<file path="src/rtl/fetch_unit.sv">
// fetch_unit: instruction fetch front end with a small register-file code
// memory, a single output slot, branch redirects and a sticky alignment fault.
//
// Output handshake: inst_valid/inst/inst_pc form a valid/ready source. Once
// inst_valid is high the payload holds stable until an edge where inst_ready
// is also high (a handshake); the slot is free for a new fetch on any edge
// where inst_valid is low or a handshake happens.
module fetch_unit #(
  parameter int                 DATA_W   = 32,
  parameter int                 DEPTH    = 32,
  parameter int                 PC_W     = 32,
  parameter logic [PC_W-1:0]    RESET_PC = '0
) (
  input  logic                       clk,
  input  logic                       reset,
  input  logic                       run,
  input  logic                       prog_we,
  input  logic [$clog2(DEPTH)-1:0]   prog_addr,
  input  logic [DATA_W-1:0]          prog_data,
  input  logic                       redirect_valid,
  input  logic [PC_W-1:0]            redirect_target,
  input  logic                       inst_ready,
  output logic                       inst_valid,
  output logic [DATA_W-1:0]          inst,
  output logic [PC_W-1:0]            inst_pc,
  output logic                       fault,
  output logic [15:0]                fetch_count,
  output logic [1:0]                 state
);

  localparam int AW = $clog2(DEPTH);

  typedef enum logic [1:0] {
    S_HALT  = 2'd0,
    S_FETCH = 2'd1,
    S_FAULT = 2'd2
  } state_t;

  // Code memory: written synchronously, read combinationally, never reset.
  logic [DATA_W-1:0] r_mem [DEPTH];

  state_t            r_state;
  state_t            w_state_nxt;
  logic [PC_W-1:0]   r_pc;
  logic [PC_W-1:0]   w_pc_nxt;
  logic              r_valid;
  logic              w_valid_nxt;
  logic [DATA_W-1:0] r_inst;
  logic [DATA_W-1:0] w_inst_nxt;
  logic [PC_W-1:0]   r_inst_pc;
  logic [PC_W-1:0]   w_inst_pc_nxt;
  logic              r_fault;
  logic              w_fault_nxt;
  logic [15:0]       r_count;

  logic              w_handshake;
  logic              w_slot_free;
  logic              w_redir_ok;
  logic              w_redir_bad;
  logic [AW-1:0]     w_rd_idx;
  logic [DATA_W-1:0] w_rd_data;

  assign w_handshake = r_valid & inst_ready;
  assign w_slot_free = ~r_valid | inst_ready;
  assign w_redir_ok  = redirect_valid & (redirect_target[1:0] == 2'b00);
  assign w_redir_bad = redirect_valid & (redirect_target[1:0] != 2'b00);

  // Upper PC bits are ignored so fetch addresses wrap over the memory.
  assign w_rd_idx  = r_pc[AW+1:2];
  // Read sees the pre-write contents; a same-edge write shows up next cycle.
  assign w_rd_data = r_mem[w_rd_idx];

  // Code memory write port, honoured in every state including FAULT.
  always_ff @(posedge clk) begin
    if (prog_we) begin
      r_mem[prog_addr] <= prog_data;
    end
  end

  // Next-state and next-datapath decision for the fetch FSM.
  always_comb begin
    w_state_nxt   = r_state;
    w_pc_nxt      = r_pc;
    w_valid_nxt   = r_valid & ~w_handshake;
    w_inst_nxt    = r_inst;
    w_inst_pc_nxt = r_inst_pc;
    w_fault_nxt   = r_fault;

    unique case (r_state)
      S_HALT: begin
        if (w_redir_bad) begin
          w_state_nxt = S_FAULT;
          w_fault_nxt = 1'b1;
          w_valid_nxt = 1'b0;
        end else if (w_redir_ok) begin
          // Redirect while halted only moves the PC; stay halted.
          w_pc_nxt    = redirect_target;
          w_valid_nxt = 1'b0;
        end else if (run) begin
          // First fetch happens on the edge after entering FETCH.
          w_state_nxt = S_FETCH;
        end
      end

      S_FETCH: begin
        if (w_redir_bad) begin
          w_state_nxt = S_FAULT;
          w_fault_nxt = 1'b1;
          w_valid_nxt = 1'b0;
        end else if (w_redir_ok) begin
          // Flush the slot; the target is fetched one edge later.
          w_pc_nxt    = redirect_target;
          w_valid_nxt = 1'b0;
          if (!run) begin
            w_state_nxt = S_HALT;
          end
        end else if (!run) begin
          // Stop issuing; any pending instruction waits to be consumed.
          w_state_nxt = S_HALT;
        end else if (w_slot_free) begin
          w_valid_nxt   = 1'b1;
          w_inst_nxt    = w_rd_data;
          w_inst_pc_nxt = r_pc;
          w_pc_nxt      = r_pc + PC_W'(4);
        end
      end

      S_FAULT: begin
        // Terminal until reset: nothing is presented.
        w_valid_nxt = 1'b0;
      end

      default: begin
        w_state_nxt = S_HALT;
        w_valid_nxt = 1'b0;
      end
    endcase
  end

  // FSM state register.
  always_ff @(posedge clk or posedge reset) begin
    if (reset) begin
      r_state <= S_HALT;
    end else begin
      r_state <= w_state_nxt;
    end
  end

  // PC, output slot and sticky fault registers.
  always_ff @(posedge clk or posedge reset) begin
    if (reset) begin
      r_pc      <= RESET_PC;
      r_valid   <= 1'b0;
      r_inst    <= '0;
      r_inst_pc <= '0;
      r_fault   <= 1'b0;
    end else begin
      r_pc      <= w_pc_nxt;
      r_valid   <= w_valid_nxt;
      r_inst    <= w_inst_nxt;
      r_inst_pc <= w_inst_pc_nxt;
      r_fault   <= w_fault_nxt;
    end
  end

  // Completed-handshake counter, wraps at 16 bits; counts even when flushed.
  always_ff @(posedge clk or posedge reset) begin
    if (reset) begin
      r_count <= '0;
    end else if (w_handshake) begin
      r_count <= r_count + 16'd1;
    end
  end

  assign inst_valid  = r_valid;
  assign inst        = r_inst;
  assign inst_pc     = r_inst_pc;
  assign fault       = r_fault;
  assign fetch_count = r_count;
  assign state       = r_state;

endmodule
</file>
<file path="config.mk">
export PLATFORM = ihp-sg13g2
export DESIGN_NAME = fetch_unit
export DESIGN_NICKNAME = d
export VERILOG_FILES = /design/src/rtl/fetch_unit.sv
export SDC_FILE = /design/constraint.sdc
export NUM_CORES = 1
export LEC_CHECK = 0
export ABC_AREA = 0
export CORE_ASPECT_RATIO = 2
export CORE_MARGIN = 30
export CORE_UTILIZATION = 40
export CTS_CLUSTER_DIAMETER = 50
export DETAILED_ROUTE_END_ITERATION = 7
export DONT_BUFFER_PORTS = 1
export GPL_ROUTABILITY_DRIVEN = 0
export HOLD_SLACK_MARGIN = 0.12
export PLACE_DENSITY = 0.65
export SLEW_MARGIN = 10
export SYNTH_ARGS = -nofsm -noshare
export SYNTH_HDL_FRONTEND = slang
export SYNTH_SLANG_ARGS = --single-unit
</file>
<file path="constraint.sdc">
create_clock -name clk -period 4.9 [get_ports clk]
set_input_delay 0.98 -clock clk [delete_from_list [all_inputs] [get_ports clk]]
set_output_delay 0.98 -clock clk [all_outputs]
set_load 0.05 [all_outputs]
</file>
After elaboration in Yosys (flattened, before gate mapping)

Memory sizes are Yosys's and may differ from the RTL's. A register that Yosys moved wholly into a read port is not among the register bits.
Cells that the tools add are included.

Flip-flop bits (word level): 84
RAM bits: 1,024
Input bits: 75
Output and inout port bits: 84
Word-level logic and storage cells: 60
Memories kept: 1

Memories:

| name  | words | width | read ports | clocked after Yosys merged registers in | wr ports | line | RTL |
|---|---|---|---|---|---|---|---|
| r_mem | 32    | 32    | 1          | 1                                       | 1        | 40   | `logic [DATA_W-1:0] r_mem [DEPTH];` |

$add $sub $neg: 2
Eq/ne operators: 10
Mux-type cells: 22
Bitwise operators: 10
Reduce and logical (&&, ||, !) cells: 9

Operator list:

| cell                                                                   | number |
|---|---|
| 32-bit 2-to-1 mux                                                      | 6 |
| 32-bit case mux with 2 select lines                                    | 1 |
| 32-bit by 3-bit adder with 32-bit output (second input constant)       | 1 |
| 16-bit by 1-bit adder with 16-bit output (second input constant)       | 1 |
| 3-bit != test (second input constant)                                  | 5 |
| 2-bit 2-to-1 mux                                                       | 5 |
| 1-bit 2-to-1 mux                                                       | 8 |
| 2-bit != test (second input constant)                                  | 3 |
| 2-bit case mux with 3 select lines                                     | 1 |
| 6-bit AND reduction                                                    | 1 |
| 1-bit inverter                                                         | 5 |
| 5-bit AND reduction                                                    | 1 |
| 1-bit bitwise AND                                                      | 4 |
| 2-bit logical NOT                                                      | 2 |
| 4-bit AND reduction                                                    | 1 |
| 2-bit nonzero test                                                     | 2 |
| 2-bit by 1-bit equality test with 1-bit output (second input constant) | 1 |
| 2-bit equality test (second input constant)                            | 1 |
| 1-bit case mux with 2 select lines                                     | 1 |
| 2-bit AND reduction                                                    | 1 |
| 2-bit OR reduction                                                     | 1 |
| 1-bit bitwise OR                                                       | 1 |

Depth between registers and ports, before layout

Gate-level depths: netlist (run 1).

Depth after elaboration: 8
Gate-level depth with buffers: 9
Gate-level depth less buffers: 5

Worst setup path before layout (run 1)

Ideal clock, no wire load.

Path kind: input-to-reg
Start: input inst_ready
End: register r_count[15], in the netlist fetch_count[15]
Setup time: 0.129 ns
Arrival time: 1.928 ns
Required time: 4.771 ns
Setup slack: 2.843 ns
Stages on the path: 8
Path buffers: 3
Cell sequence: buf_2 > and4_1 > buf_4 > nand4_1 > buf_2 > nor3_1 > nand3_1 > xnor2_1

Word-level cells in the longest chain between the ends: 1

Ends and longest elaborated chain:

| what                 | line | RTL |
|---|---|---|
| from (decl)          | 22   | `input logic inst_ready,` |
| 1-bit bitwise AND    | 63   | `assign w_handshake = r_valid & inst_ready;` |
| to (signal assigned) | 171  | `r_count <= r_count + 16'd1;` |
| to (decl)            | 54   | `logic [15:0] r_count;` |

No other way between the ends.
A chain may end at the register's enable or synchronous reset.

==> flow_metrics.py, run 1 <==
metrics = {
    "finish": {
        "multiInputGateArea_mm2": 0.03542,
        "num-fill-cells": 12770,
        "fin_nets": 4786,
        "syn_to_final_growth_pct": 17.13,
        "regArea_mm2": 0.05585,
        "fin_area_mm2": 0.1119,
        "drive_above_1_share_pct": 4.943,
        "fin_util_pct": 47.13,
    },
    "pwr": {
        "power.density_mw_per_mm2": 278.3,
        "sw_frac_of_total_pct": 21.07,
        "peakVddDrop_mv": 4.010,
        "combPwrFrac_pct": 19.4,
        "p_sw_uw": 6562,
        "p_int_uw": 24570,
        "total_power_uw": 31140,
        "p_leak_uw": 8.637,
        "p_clk_share_pct": 30.0,
        "pwr-share-seq_pct": 50.6,
    },
    "setup_path": {
        "r2r_slack_ns": 2.10,
        "ff2ff_path_depth": 9,
        "critPathMostFrequentCell": "buf_1",
        "crit_start": "r_pc[5]",
        "crit_fanout": 8,
        "slowest_stage": "nor4_1",
        "cpPeakStageDelay_ns": 0.55,
        "worst_setup_path_start_kind": "register",
        "crit_chain": "buf_1, buf_1, buf_1, inv_1, buf_1, nor3_1, nor4_1, o21ai_1, o21ai_1",
        "r2r_start": "r_pc[5]",
        "required_ns": 5.19,
        "crit_type": "reg2reg",
        "critPathCaptureType": "register",
        "cp.arrival_ns": 3.09,
        "cpLargestDelayFamily": "buffers and inverters",
        "crit_cells": 9,
        "crit_buf_inv": 5,
        "r2r-end": "inst[0]",
    },
    "clocking": {
        "cts_resized": 0,
        "cts.sinks": 1140,
        "tritoncts": "built",
        "postCtsSetupBuffers": 0,
        "cts_buffers": 196,
        "postCtsHoldBufs": 0,
        "cts_max_level": 5,
        "clk_path_buf_depth": 4,
        "clock_latency_ns": 0.44,
        "root_buffer": "buf_16",
        "path_clk_slew_ns": 0.02,
    },
    "timing": {
        "finClkSkew_ns": 0.02392,
        "drv_fanout": 1,
        "max_freq_mhz": 357.8,
        "slew_headroom_pct": 63.27,
        "period_share_pct": 57.04,
        "timing.final.hold_violations": 0,
        "maxSlewViolCount": 0,
        "fin_setup_tns_ns": 0,
        "setup_viol": 0,
        "final.min_clock_period_ns": 2.795,
        "worstMarginPinSlew_ns": 0.9210,
        "timing.hold.ws_ns": 0.2702,
        "rsz0062_at_grt": "false",
    },
    "global_route": {
        "metal4_usage_pct": 0.7164,
        "antenna_found_initial": 7,
        "gr-max-usage-layer": "Metal2",
        "grtUsagemetal3_pct": 12.06,
        "grt.overflow.total": 0,
        "grt_pass1_vias": 32910,
        "grt_max_degree": 33,
        "grt_usage_pct": 8.677,
        "grt_pass1_wl_um": 293400,
        "metal2_usage_pct": 23.07,
    },
    "route": {
        "via_count": 31830,
        "dr_wl_metal3_um": 80670,
        "routed_wl_um": 208600,
        "via_per_inst": 6.483,
        "ant_nets": 0,
        "first_pass_iters": 5,
        "drt_iter0_drc": 1874,
        "wl_per_cell_um": 42.48,
        "drt-metal2-wl_um": 119200,
        "dr_wl_metal4_um": 8693,
        "drt_drc_violations_left": 0,
    },
    "logic_synthesis": {
        "syn_inst": 3606,
        "yosysTopAreaCell": "dfrbpq_1",
        "synth-seq-cells": 1140,
        "syn_area_mm2": 0.09554,
        "yosysWarnings": 1,
        "synth_area_leaders": "dfrbpq_1 58%, mux2_1 21%, mux4_1 9.8%",
        "netlist.area_leader.share_pct": 58.46,
        "avgSynthCellArea_um2": 26.49,
        "synth.distinct_cells": 35,
        "ys_seq_area_share_pct": 58.46,
    },
    "floorplanning": {
        "core-area_mm2": 0.2374,
        "pin_count": 159,
        "die_w_um": 405.6,
        "initial_core_util_pct": 40.24,
        "taps": 0,
        "die_h_um": 751.2,
        "die_area_mm2": 0.3046,
        "rows": 182,
    },
    "worst_hold_path": {
        "min_path_cells": 1,
        "min_to": "r_pc[0]",
        "min-delay-start": "r_pc[0]",
        "min_path_type": "reg2reg",
    },
    "place": {
        "place_hpwl_um": 155800,
        "place_area_mm2": 0.1012,
        "portBuffers": 0,
    },
    "flow_run": {
        "max_cap_violations": 0,
    },
    "status": {
        "violations": "max-fanout violations",
        "status": "finished with violations",
    },
}
## worst register-to-register path, stage by stage, from the launching register on
cell and delay, ns:
dfrbpq_1 0.24, buf_1 0.17, buf_1 0.33, buf_1 0.22
inv_1 0.17, buf_1 0.50, nor3_1 0.19, nor4_1 0.55
o21ai_1 0.18, o21ai_1 0.11
## sequential cells by signal, summed over array words and instances, names as in the netlist
| register | count |
|---|---|
| r_mem | 1024 |
| inst | 32 |
| inst_pc | 32 |
| r_pc | 32 |
| fetch_count | 16 |
| state | 2 |
| fault | 1 |
| inst_valid | 1 |
## layout by cell type (no fill, tap or decap), types with 29 or more instances in the layout
| cell type | count |
|---|---|
| nor3_1 | 35 |
| tiehi | 1024 |
| inv_1 | 34 |
| nor4_1 | 30 |
| a21o_1 | 29 |
| antennanp | 176 |
| mux4_1 | 245 |
| mux2_1 | 1089 |
| nor2_1 | 85 |
| nand3_1 | 37 |
| nand2_1 | 72 |
| a22oi_1 | 45 |
| buf_16 | 212 |
| o21ai_1 | 101 |
| buf_1 | 311 |
| or2_1 | 31 |
| nand2b_1 | 33 |
| a21oi_1 | 47 |
| dfrbpq_1 | 1140 |
## cells by family after synthesis
group | count (synthesis) | synth area share [%]
multiplexers | 1334 | 30.45
AND/OR/NAND/NOR | 412 | 3.924
XOR/XNOR | 16 | 0.2431
flip-flops | 1140 | 58.46
AO/OA/AOI/OAI | 232 | 2.454
buffers and inverters | 471 | 4.461
other | 1 | 0.007597
## cells in the mapped netlist
cell	count
a21o_2	1
nand2b_1	33
a21oi_1	47
nand2_1	72
nor4_1	30
and2_1	17
nand3_1	37
or4_1	9
inv_1	31
a22oi_1	45
nor4_2	1
buf_8	6
xnor2_1	11
nand3b_1	6
and4_1	14
buf_1	194
nor2_1	85
dfrbpq_1	1140
or2_1	31
or3_1	1
nor3_1	35
and3_1	8
tiehi	1
buf_16	2
nor3_2	1
o21ai_1	101
xor2_1	5
a21o_1	29
nor2b_1	9
buf_2	184
buf_4	54
nand4_1	23
mux2_1	1089
mux4_1	245
a221oi_1	9
## metrics by stage
step / worst slack (ns) / std cells
2_1_floorplan: 1.723 / 4629
3_5_place_dp: 1.781 / 4513
4_1_cts: 2.095 / 4734
3_3_place_gp: 1.814 / 4513
5_1_grt: 1.947 / 4798
6_report: 2.105 / 4910
## area by class of cell
class / count / area share, %
flip-flops and latches: 1140 / 49.91
repair buffers: 324 / 2.122
clock buffers: 213 / 8.615
tie cells: 1024 / 6.641
inverters: 31 / 0.1508
diodes: 176 / 0.8561
clock inverters: 8 / 0.05351
multi-input cells: 1994 / 31.65
## power by group through the flow
stage	registers [uW]	clock network [uW]	logic, uW
3_3_place_gp	15800	0	6010
5_1_grt	15900	9730	6430
3_5_place_dp	15900	0	6030
4_1_cts	15800	9380	6070
6_report	15800	9350	6030
2_1_floorplan	15500	0	4760
## worst max path at each step
stage / endpoint
6_report: inst[0]
5_1_grt: inst[0]
2_1_floorplan: fault
4_1_cts: inst[13]
3_5_place_dp: r_mem[10][20]
3_3_place_gp: r_mem[10][20]
## layer usage
metal	up-vias	part of all wire, %
Metal2	15480	57
Metal5	-	0.0029
Metal1	15680	-
Metal3	668	39
Metal4	4	4.2
(Power assumes the default switching activity.)
==> run 2, diff against run 1 <==
--- a/config.mk
+++ b/config.mk
@@ -5,7 +5,7 @@
 export SDC_FILE = /design/constraint.sdc
 export NUM_CORES = 1
 export LEC_CHECK = 0
-export ABC_AREA = 0
+export ABC_AREA = 1
 export CORE_ASPECT_RATIO = 2
 export CORE_MARGIN = 30
 export CORE_UTILIZATION = 40
==> constraint.sdc (replaced) <==
create_clock -name clk -period 2.7 [get_ports clk]
set_input_delay 0.54 -clock clk [delete_from_list [all_inputs] [get_ports clk]]
set_output_delay 0.54 -clock clk [all_outputs]
set_load 0.05 [all_outputs]
==> run 2 against run 1 <==
Net effect: the run still ends with max-fanout violations unresolved; area after synthesis fell by 0.46%; count of clock-buffer cells in the layout fell by 1; flip-flop and latch count did not move; final cell count rose by 50%; wire length increased by 20%; critical path type unchanged; critical endpoint is now r_pc[28]; largest cell class unchanged.
==> flow_metrics.py, run 2 <==
metrics = {
    "status": {
        "status": "finished with violations",
        "violations": "max-fanout violations",
    },
    "clocking": {
        "clk_path_buf_depth": 4,
        "clock_latency_ns": 0.43,
        "root_buffer": "buf_16",
        "path_clk_slew_ns": 0.02,
        "postCtsSetupBuffers": 0,
        "cts.sinks": 1140,
        "cts_max_level": 5,
        "tritoncts": "built",
        "cts_buffers": 195,
    },
    "finish": {
        "multiInputGateArea_mm2": 0.03439,
        "layout_common_cells": "1225 x nand2_1, 1165 x o21ai_1, 1140 x dfrbpq_1",
        "regArea_mm2": 0.05585,
        "fin_util_pct": 48.60,
        "largest_reg_flops": 1024,
        "fin_nets": 7426,
        "top_register": "r_mem",
        "final_common_cell": "nand2_1",
        "stdcell_count": 7377,
        "num-fill-cells": 13690,
        "drive_above_1_share_pct": 4.610,
        "syn_to_final_growth_pct": 21.00,
    },
    "timing": {
        "timing.final.hold_violations": 0,
        "slew_headroom_pct": 69.01,
        "maxSlewViolCount": 0,
        "rsz0062_at_grt": "false",
        "fin_setup_tns_ns": 0,
        "period_share_pct": 90.41,
        "setup_viol": 0,
        "drv_fanout": 2,
        "final.min_clock_period_ns": 2.441,
        "worstMarginPinSlew_ns": 0.7771,
        "max_freq_mhz": 409.7,
        "finClkSkew_ns": 0.01972,
    },
    "route": {
        "first_pass_iters": 5,
        "routed_wl_um": 250300,
        "via_per_inst": 6.392,
        "wl_per_cell_um": 33.93,
        "via_count": 47160,
        "drt_iter0_drc": 3552,
        "ant_nets": 0,
        "drt_drc_violations_left": 0,
    },
    "pwr": {
        "total_power_uw": 47690,
        "p_leak_uw": 8.249,
        "peakVddDrop_mv": 15.19,
        "p_int_uw": 39310,
        "p_sw_uw": 8378,
        "p_clk_share_pct": 35.4,
        "combPwrFrac_pct": 7.1,
        "sw_frac_of_total_pct": 17.57,
        "power.density_mw_per_mm2": 414.5,
        "pwr-share-seq_pct": 57.5,
    },
    "flow_run": {
        "max_cap_violations": 0,
    },
    "setup_path": {
        "r2r_slack_ns": 0.26,
        "crit_fanout": 6,
        "critPathCaptureType": "register",
        "cp.arrival_ns": 2.73,
        "worst_setup_path_start_kind": "register",
        "required_ns": 2.98,
        "crit_type": "reg2reg",
    },
    "place": {
        "place_hpwl_um": 191700,
        "portBuffers": 0,
        "placedCellCount": 7152,
    },
    "global_route": {
        "grt_pass1_vias": 43970,
        "grt.overflow.total": 0,
        "grt_pass1_wl_um": 356700,
        "grt_max_degree": 17,
        "grt_usage_pct": 10.32,
        "antenna_found_initial": 5,
    },
    "logic_synthesis": {
        "netlist_top_cells_count": "1225 x nand2_1, 1165 x o21ai_1, 1140 x dfrbpq_1, 548 x buf_1, 495 x nand3_1",
        "synth_compound_area_share_pct": 15.84,
        "syn_inst": 5805,
        "synthMostInstantiatedCell": "nand2_1",
        "yosysTopAreaCell": "dfrbpq_1",
        "synth-seq-cells": 1140,
        "yosysWarnings": 1,
        "avgSynthCellArea_um2": 16.38,
        "yosys.area_share.xor_xnor_pct": 0.3511,
        "syn_area_mm2": 0.09510,
        "ys_seq_area_share_pct": 58.73,
        "synth_ff_type": "dfrbpq_1",
        "synth_mux_area_share_pct": 0.07632,
        "synth.distinct_cells": 26,
        "synth_comb_area_leader": "simple AND/OR/NAND/NOR gates",
        "synth_area_leaders": "dfrbpq_1 59%, o21ai_1 11%, nand2_1 9.3%",
        "netlist.area_leader.share_pct": 58.73,
        "synth-simple-area-share_pct": 19.89,
    },
    "floorplanning": {
        "initial_core_util_pct": 40.17,
        "die_w_um": 404.8,
        "taps": 0,
        "core-area_mm2": 0.2368,
        "die_h_um": 749.6,
        "rows": 182,
        "pin_count": 159,
        "die_area_mm2": 0.3034,
    },
    "worst_hold_path": {
        "min_path_type": "in2reg",
    },
}
run 2: cell count changes in the layout (fill, tap and decap cells not counted), moves of 175 or more:
cell	change
antennanp	-175
nand2_1	+1153
o21ai_1	+1064
nand2b_1	+425
buf_1	+454
mux4_1	-245
mux2_1	-1085
nand3_1	+458
run 2: cell type report:
type	instances	area share, %
sequential	1140	48.53
multi-input combinational	3971	29.88
clock buffer	212	8.319
tie	1024	6.459
timing repair buffer	881	6.088
inverter	138	0.6544
clock inverter	10	0.05676
antenna	1	0.004730
run 2: per-stage QoR:
step | setup slack [ns] | hold slack [ns] | cell area (um2)
CTS | 0.1955 | 0.1258 | 115000
detailed placement | 0.2195 | 0.2712 | 105400
global placement | 0.2205 | 0.2648 | 105400
floorplan | 0.8737 | 0.2540 | 102500
finish | 0.2589 | 0.2391 | 115100
global route | 0.007528 | 0.1206 | 115100
run 2: layer usage:
layer	GRT usage (%)	routed length (um)	vias to the layer above
Metal3	14.67	99830	2046
Metal5	0	59	-
Metal1	-	-	22590
Metal4	0.6983	19300	18
Metal2	27.19	131100	22500
run 2: worst paths after layout:
kind	from	depth (start not counted)	to
max	r_pc[3]	12	r_pc[28]
min	run	2	state[0]
max reg2reg	r_pc[3]	12	r_pc[28]
min reg2reg	r_pc[0]	2	r_pc[0]
max in group asynchronous	reset	3	inst[30]
min in group asynchronous	reset	2	fetch_count[10]
run 2: critical path: stages, from the launching register on:
cell	delay (ns)
dfrbpq_1	0.25
nand2_1	0.15
nor2_2	0.11
nand4_1	0.21
nor3_2	0.14
nand4_1	0.26
nor3_2	0.25
nand4_1	0.33
nor3_2	0.26
nand2_2	0.11
xnor2_1	0.10
nor2_2	0.04
o21ai_1	0.09
run 2: logic make-up (layout without fill, tap and decap cells):
logic type	after synthesis	in the layout
simple gates	2341	2341
compound gates	1603	1603
flops	1140	1140
buf+inv	693	1241
xor+xnor	23	23
mux	4	4
other cells	1	1025
run 2: what timing repair did:
action	4_1_cts	5_1_grt
hold buffers	1	1
resized for setup	0	1
endpoints found under the setup margin	0	1
hold endpoints to repair	1	1
run 2: power groups by stage:
stage | clock network [uW] | logic, uW | registers (uW)
2_1_floorplan | 0 | 2540 | 27200
3_3_place_gp | 0 | 3180 | 27500
3_5_place_dp | 0 | 3290 | 27500
4_1_cts | 16900 | 3330 | 27400
5_1_grt | 17500 | 3800 | 27600
6_report | 16900 | 3390 | 27400
==> run 3, diff against run 2 <==
--- a/config.mk
+++ b/config.mk
@@ -7,7 +7,6 @@
 export LEC_CHECK = 0
 export ABC_AREA = 1
 export CORE_ASPECT_RATIO = 2
-export CORE_MARGIN = 30
 export CORE_UTILIZATION = 40
 export CTS_CLUSTER_DIAMETER = 50
 export DETAILED_ROUTE_END_ITERATION = 7
==> constraint.sdc (replaced) <==
create_clock -name clk -period 2.63 [get_ports clk]
set_input_delay 0.526 -clock clk [delete_from_list [all_inputs] [get_ports clk]]
set_output_delay 0.526 -clock clk [all_outputs]
set_load 0.05 [all_outputs]
==> run 3 against run 2 <==
Net effect: the flow still finishes with violations (max-fanout violations); maximum frequency is 6.3% higher; highest routed layer unchanged; register-to-register slack improved by 0.08 ns; count of clock-buffer cells in the layout decreased by 2; cell area is 0.31% higher; critical path type unchanged.
==> flow_metrics.py, run 3 (synthesis gave the netlist of run 2 again) <==
metrics = {
    "route": {
        "via_per_inst": 6.420,
        "drt_drc_violations_left": 0,
        "via_count": 47560,
        "wl_per_cell_um": 34.20,
        "ant_nets": 0,
        "routed_wl_um": 253400,
        "drt_iter0_drc": 3911,
        "first_pass_iters": 5,
    },
    "clocking": {
        "postCtsHoldBufs": 1,
        "path_clk_slew_ns": 0.02,
        "clk_path_buf_depth": 4,
        "tritoncts": "built",
        "postCtsSetupBuffers": 0,
        "cts_buffers": 194,
        "root_buffer": "buf_16",
        "cts_max_level": 5,
        "cts.sinks": 1140,
        "clock_latency_ns": 0.44,
        "cts_resized": 0,
    },
    "floorplanning": {
        "die_h_um": 724.6,
        "die_area_mm2": 0.2752,
        "taps": 0,
        "core-area_mm2": 0.2368,
        "rows": 182,
        "pin_count": 159,
        "initial_core_util_pct": 40.17,
        "die_w_um": 379.8,
    },
    "global_route": {
        "antenna_found_initial": 5,
        "grt.overflow.total": 0,
        "grt_pass1_vias": 44360,
        "grt_pass1_wl_um": 361300,
        "grt_usage_pct": 11.64,
        "grt_max_degree": 17,
    },
    "pwr": {
        "peakVddDrop_mv": 18.30,
        "total_power_uw": 48950,
        "p_leak_uw": 8.236,
        "power.density_mw_per_mm2": 424.1,
    },
    "timing": {
        "setup_viol": 0,
        "rsz0062_at_grt": "false",
        "max_freq_mhz": 435.5,
        "drv_fanout": 1,
        "final.min_clock_period_ns": 2.296,
        "period_share_pct": 87.30,
        "fin_setup_tns_ns": 0,
        "maxSlewViolCount": 0,
        "timing.final.hold_violations": 0,
        "slew_headroom_pct": 69.63,
        "setup_ws_ns": 0.3340,
        "worstMarginPinSlew_ns": 0.7616,
        "finClkSkew_ns": 0.02810,
    },
    "place": {
        "pre_cts_slack_ns": 0.2965,
        "place_hpwl_um": 193400,
        "portBuffers": 0,
        "place_area_mm2": 0.1057,
    },
    "finish": {
        "multiInputGateArea_mm2": 0.03439,
        "fin_nets": 7457,
        "largest_reg_flops": 1024,
        "drive_above_1_share_pct": 5.009,
        "regArea_mm2": 0.05585,
        "top_register": "r_mem",
        "layout_common_cells": "1225 x nand2_1, 1165 x o21ai_1, 1140 x dfrbpq_1",
        "num-fill-cells": 13670,
        "syn_to_final_growth_pct": 21.37,
        "final_common_cell": "nand2_1",
        "fin_area_mm2": 0.1154,
    },
    "worst_hold_path": {
        "min-delay-start": "redirect_target[26]",
        "min_to": "r_pc[26]",
        "min_path_cells": 2,
        "min_path_type": "in2reg",
    },
    "setup_path": {
        "cp.arrival_ns": 2.60,
        "required_ns": 2.93,
        "worst_setup_path_start_kind": "register",
        "critPathCaptureType": "register",
        "r2r-end": "inst[18]",
        "crit_start": "r_pc[2]",
        "r2r_slack_ns": 0.33,
        "crit_fanout": 8,
        "crit_type": "reg2reg",
        "ff2ff_path_depth": 12,
        "r2r_start": "r_pc[2]",
    },
    "flow_run": {
        "max_cap_violations": 0,
    },
    "status": {
        "status": "finished with violations",
        "violations": "max-fanout violations",
    },
}
## run 3: cell types whose count changed in the layout (fill, tap and decap cells not counted)
| cell | previous run | this run |
|---|---|---|
| buf_2 | 73 | 99 |
| buf_1 | 765 | 756 |
| buf_4 | 23 | 31 |
| dlygate4sd3_1 | 2 | 10 |
| buf_8 | 20 | 17 |
| antennanp | 1 | 3 |
| inv_2 | 4 | 5 |
| inv_4 | 1 | 0 |
## run 3: power by group
group | internal [uW] | switching (uW)
clock network | 11600 | 5700
registers | 27200 | 979
logic | 1530 | 1960
## run 3: cell type report
class                      count  area share [%]
clock buffer                 210           8.253
sequential                  1140           48.38
clock inverter                10         0.05345
tie                         1024           6.439
multi-input combinational   3971           29.79
timing repair buffer         913           6.410
inverter                     138          0.6524
antenna                        3         0.01415
## run 3: critical path, stage by stage (launching register included)
cell      delay (ns)
dfrbpq_1        0.21
buf_1           0.30
buf_1           0.28
buf_1           0.28
buf_1           0.21
buf_1           0.19
nand2b_1        0.11
nand3_1         0.06
a21oi_1         0.07
nor3_1          0.20
o21ai_1         0.09
o21ai_1         0.09
o21ai_1         0.08
## run 3: routing by layer
metal   vias to the layer above  track usage [%]  routed length (um)
Metal1                    22660                -                   -
Metal2                    22670            30.57              132800
Metal3                     2207            16.29               98910
Metal4                       24            1.026               21490
Metal5                        -                0                 196
## run 3: worst max-delay path by stage
stage / to / slack [ns]
final: inst[18] / 0.33
after global routing: r_pc[30] / 0.11
after CTS: r_pc[31] / 0.35
after detailed placement: r_mem[30][31] / 0.30
after global placement: r_pc[31] / 0.35
after floorplan: r_pc[28] / 0.80
## run 3: through the flow
step           instances  hold WS, ns  util [%]
2_1_floorplan       6828       0.2540         -
3_3_place_gp        7176       0.2707     44.62
3_5_place_dp        7176       0.2749     44.62
4_1_cts             7397       0.1229     48.68
5_1_grt             7406       0.1246     48.74
6_report            7409       0.2665     48.75
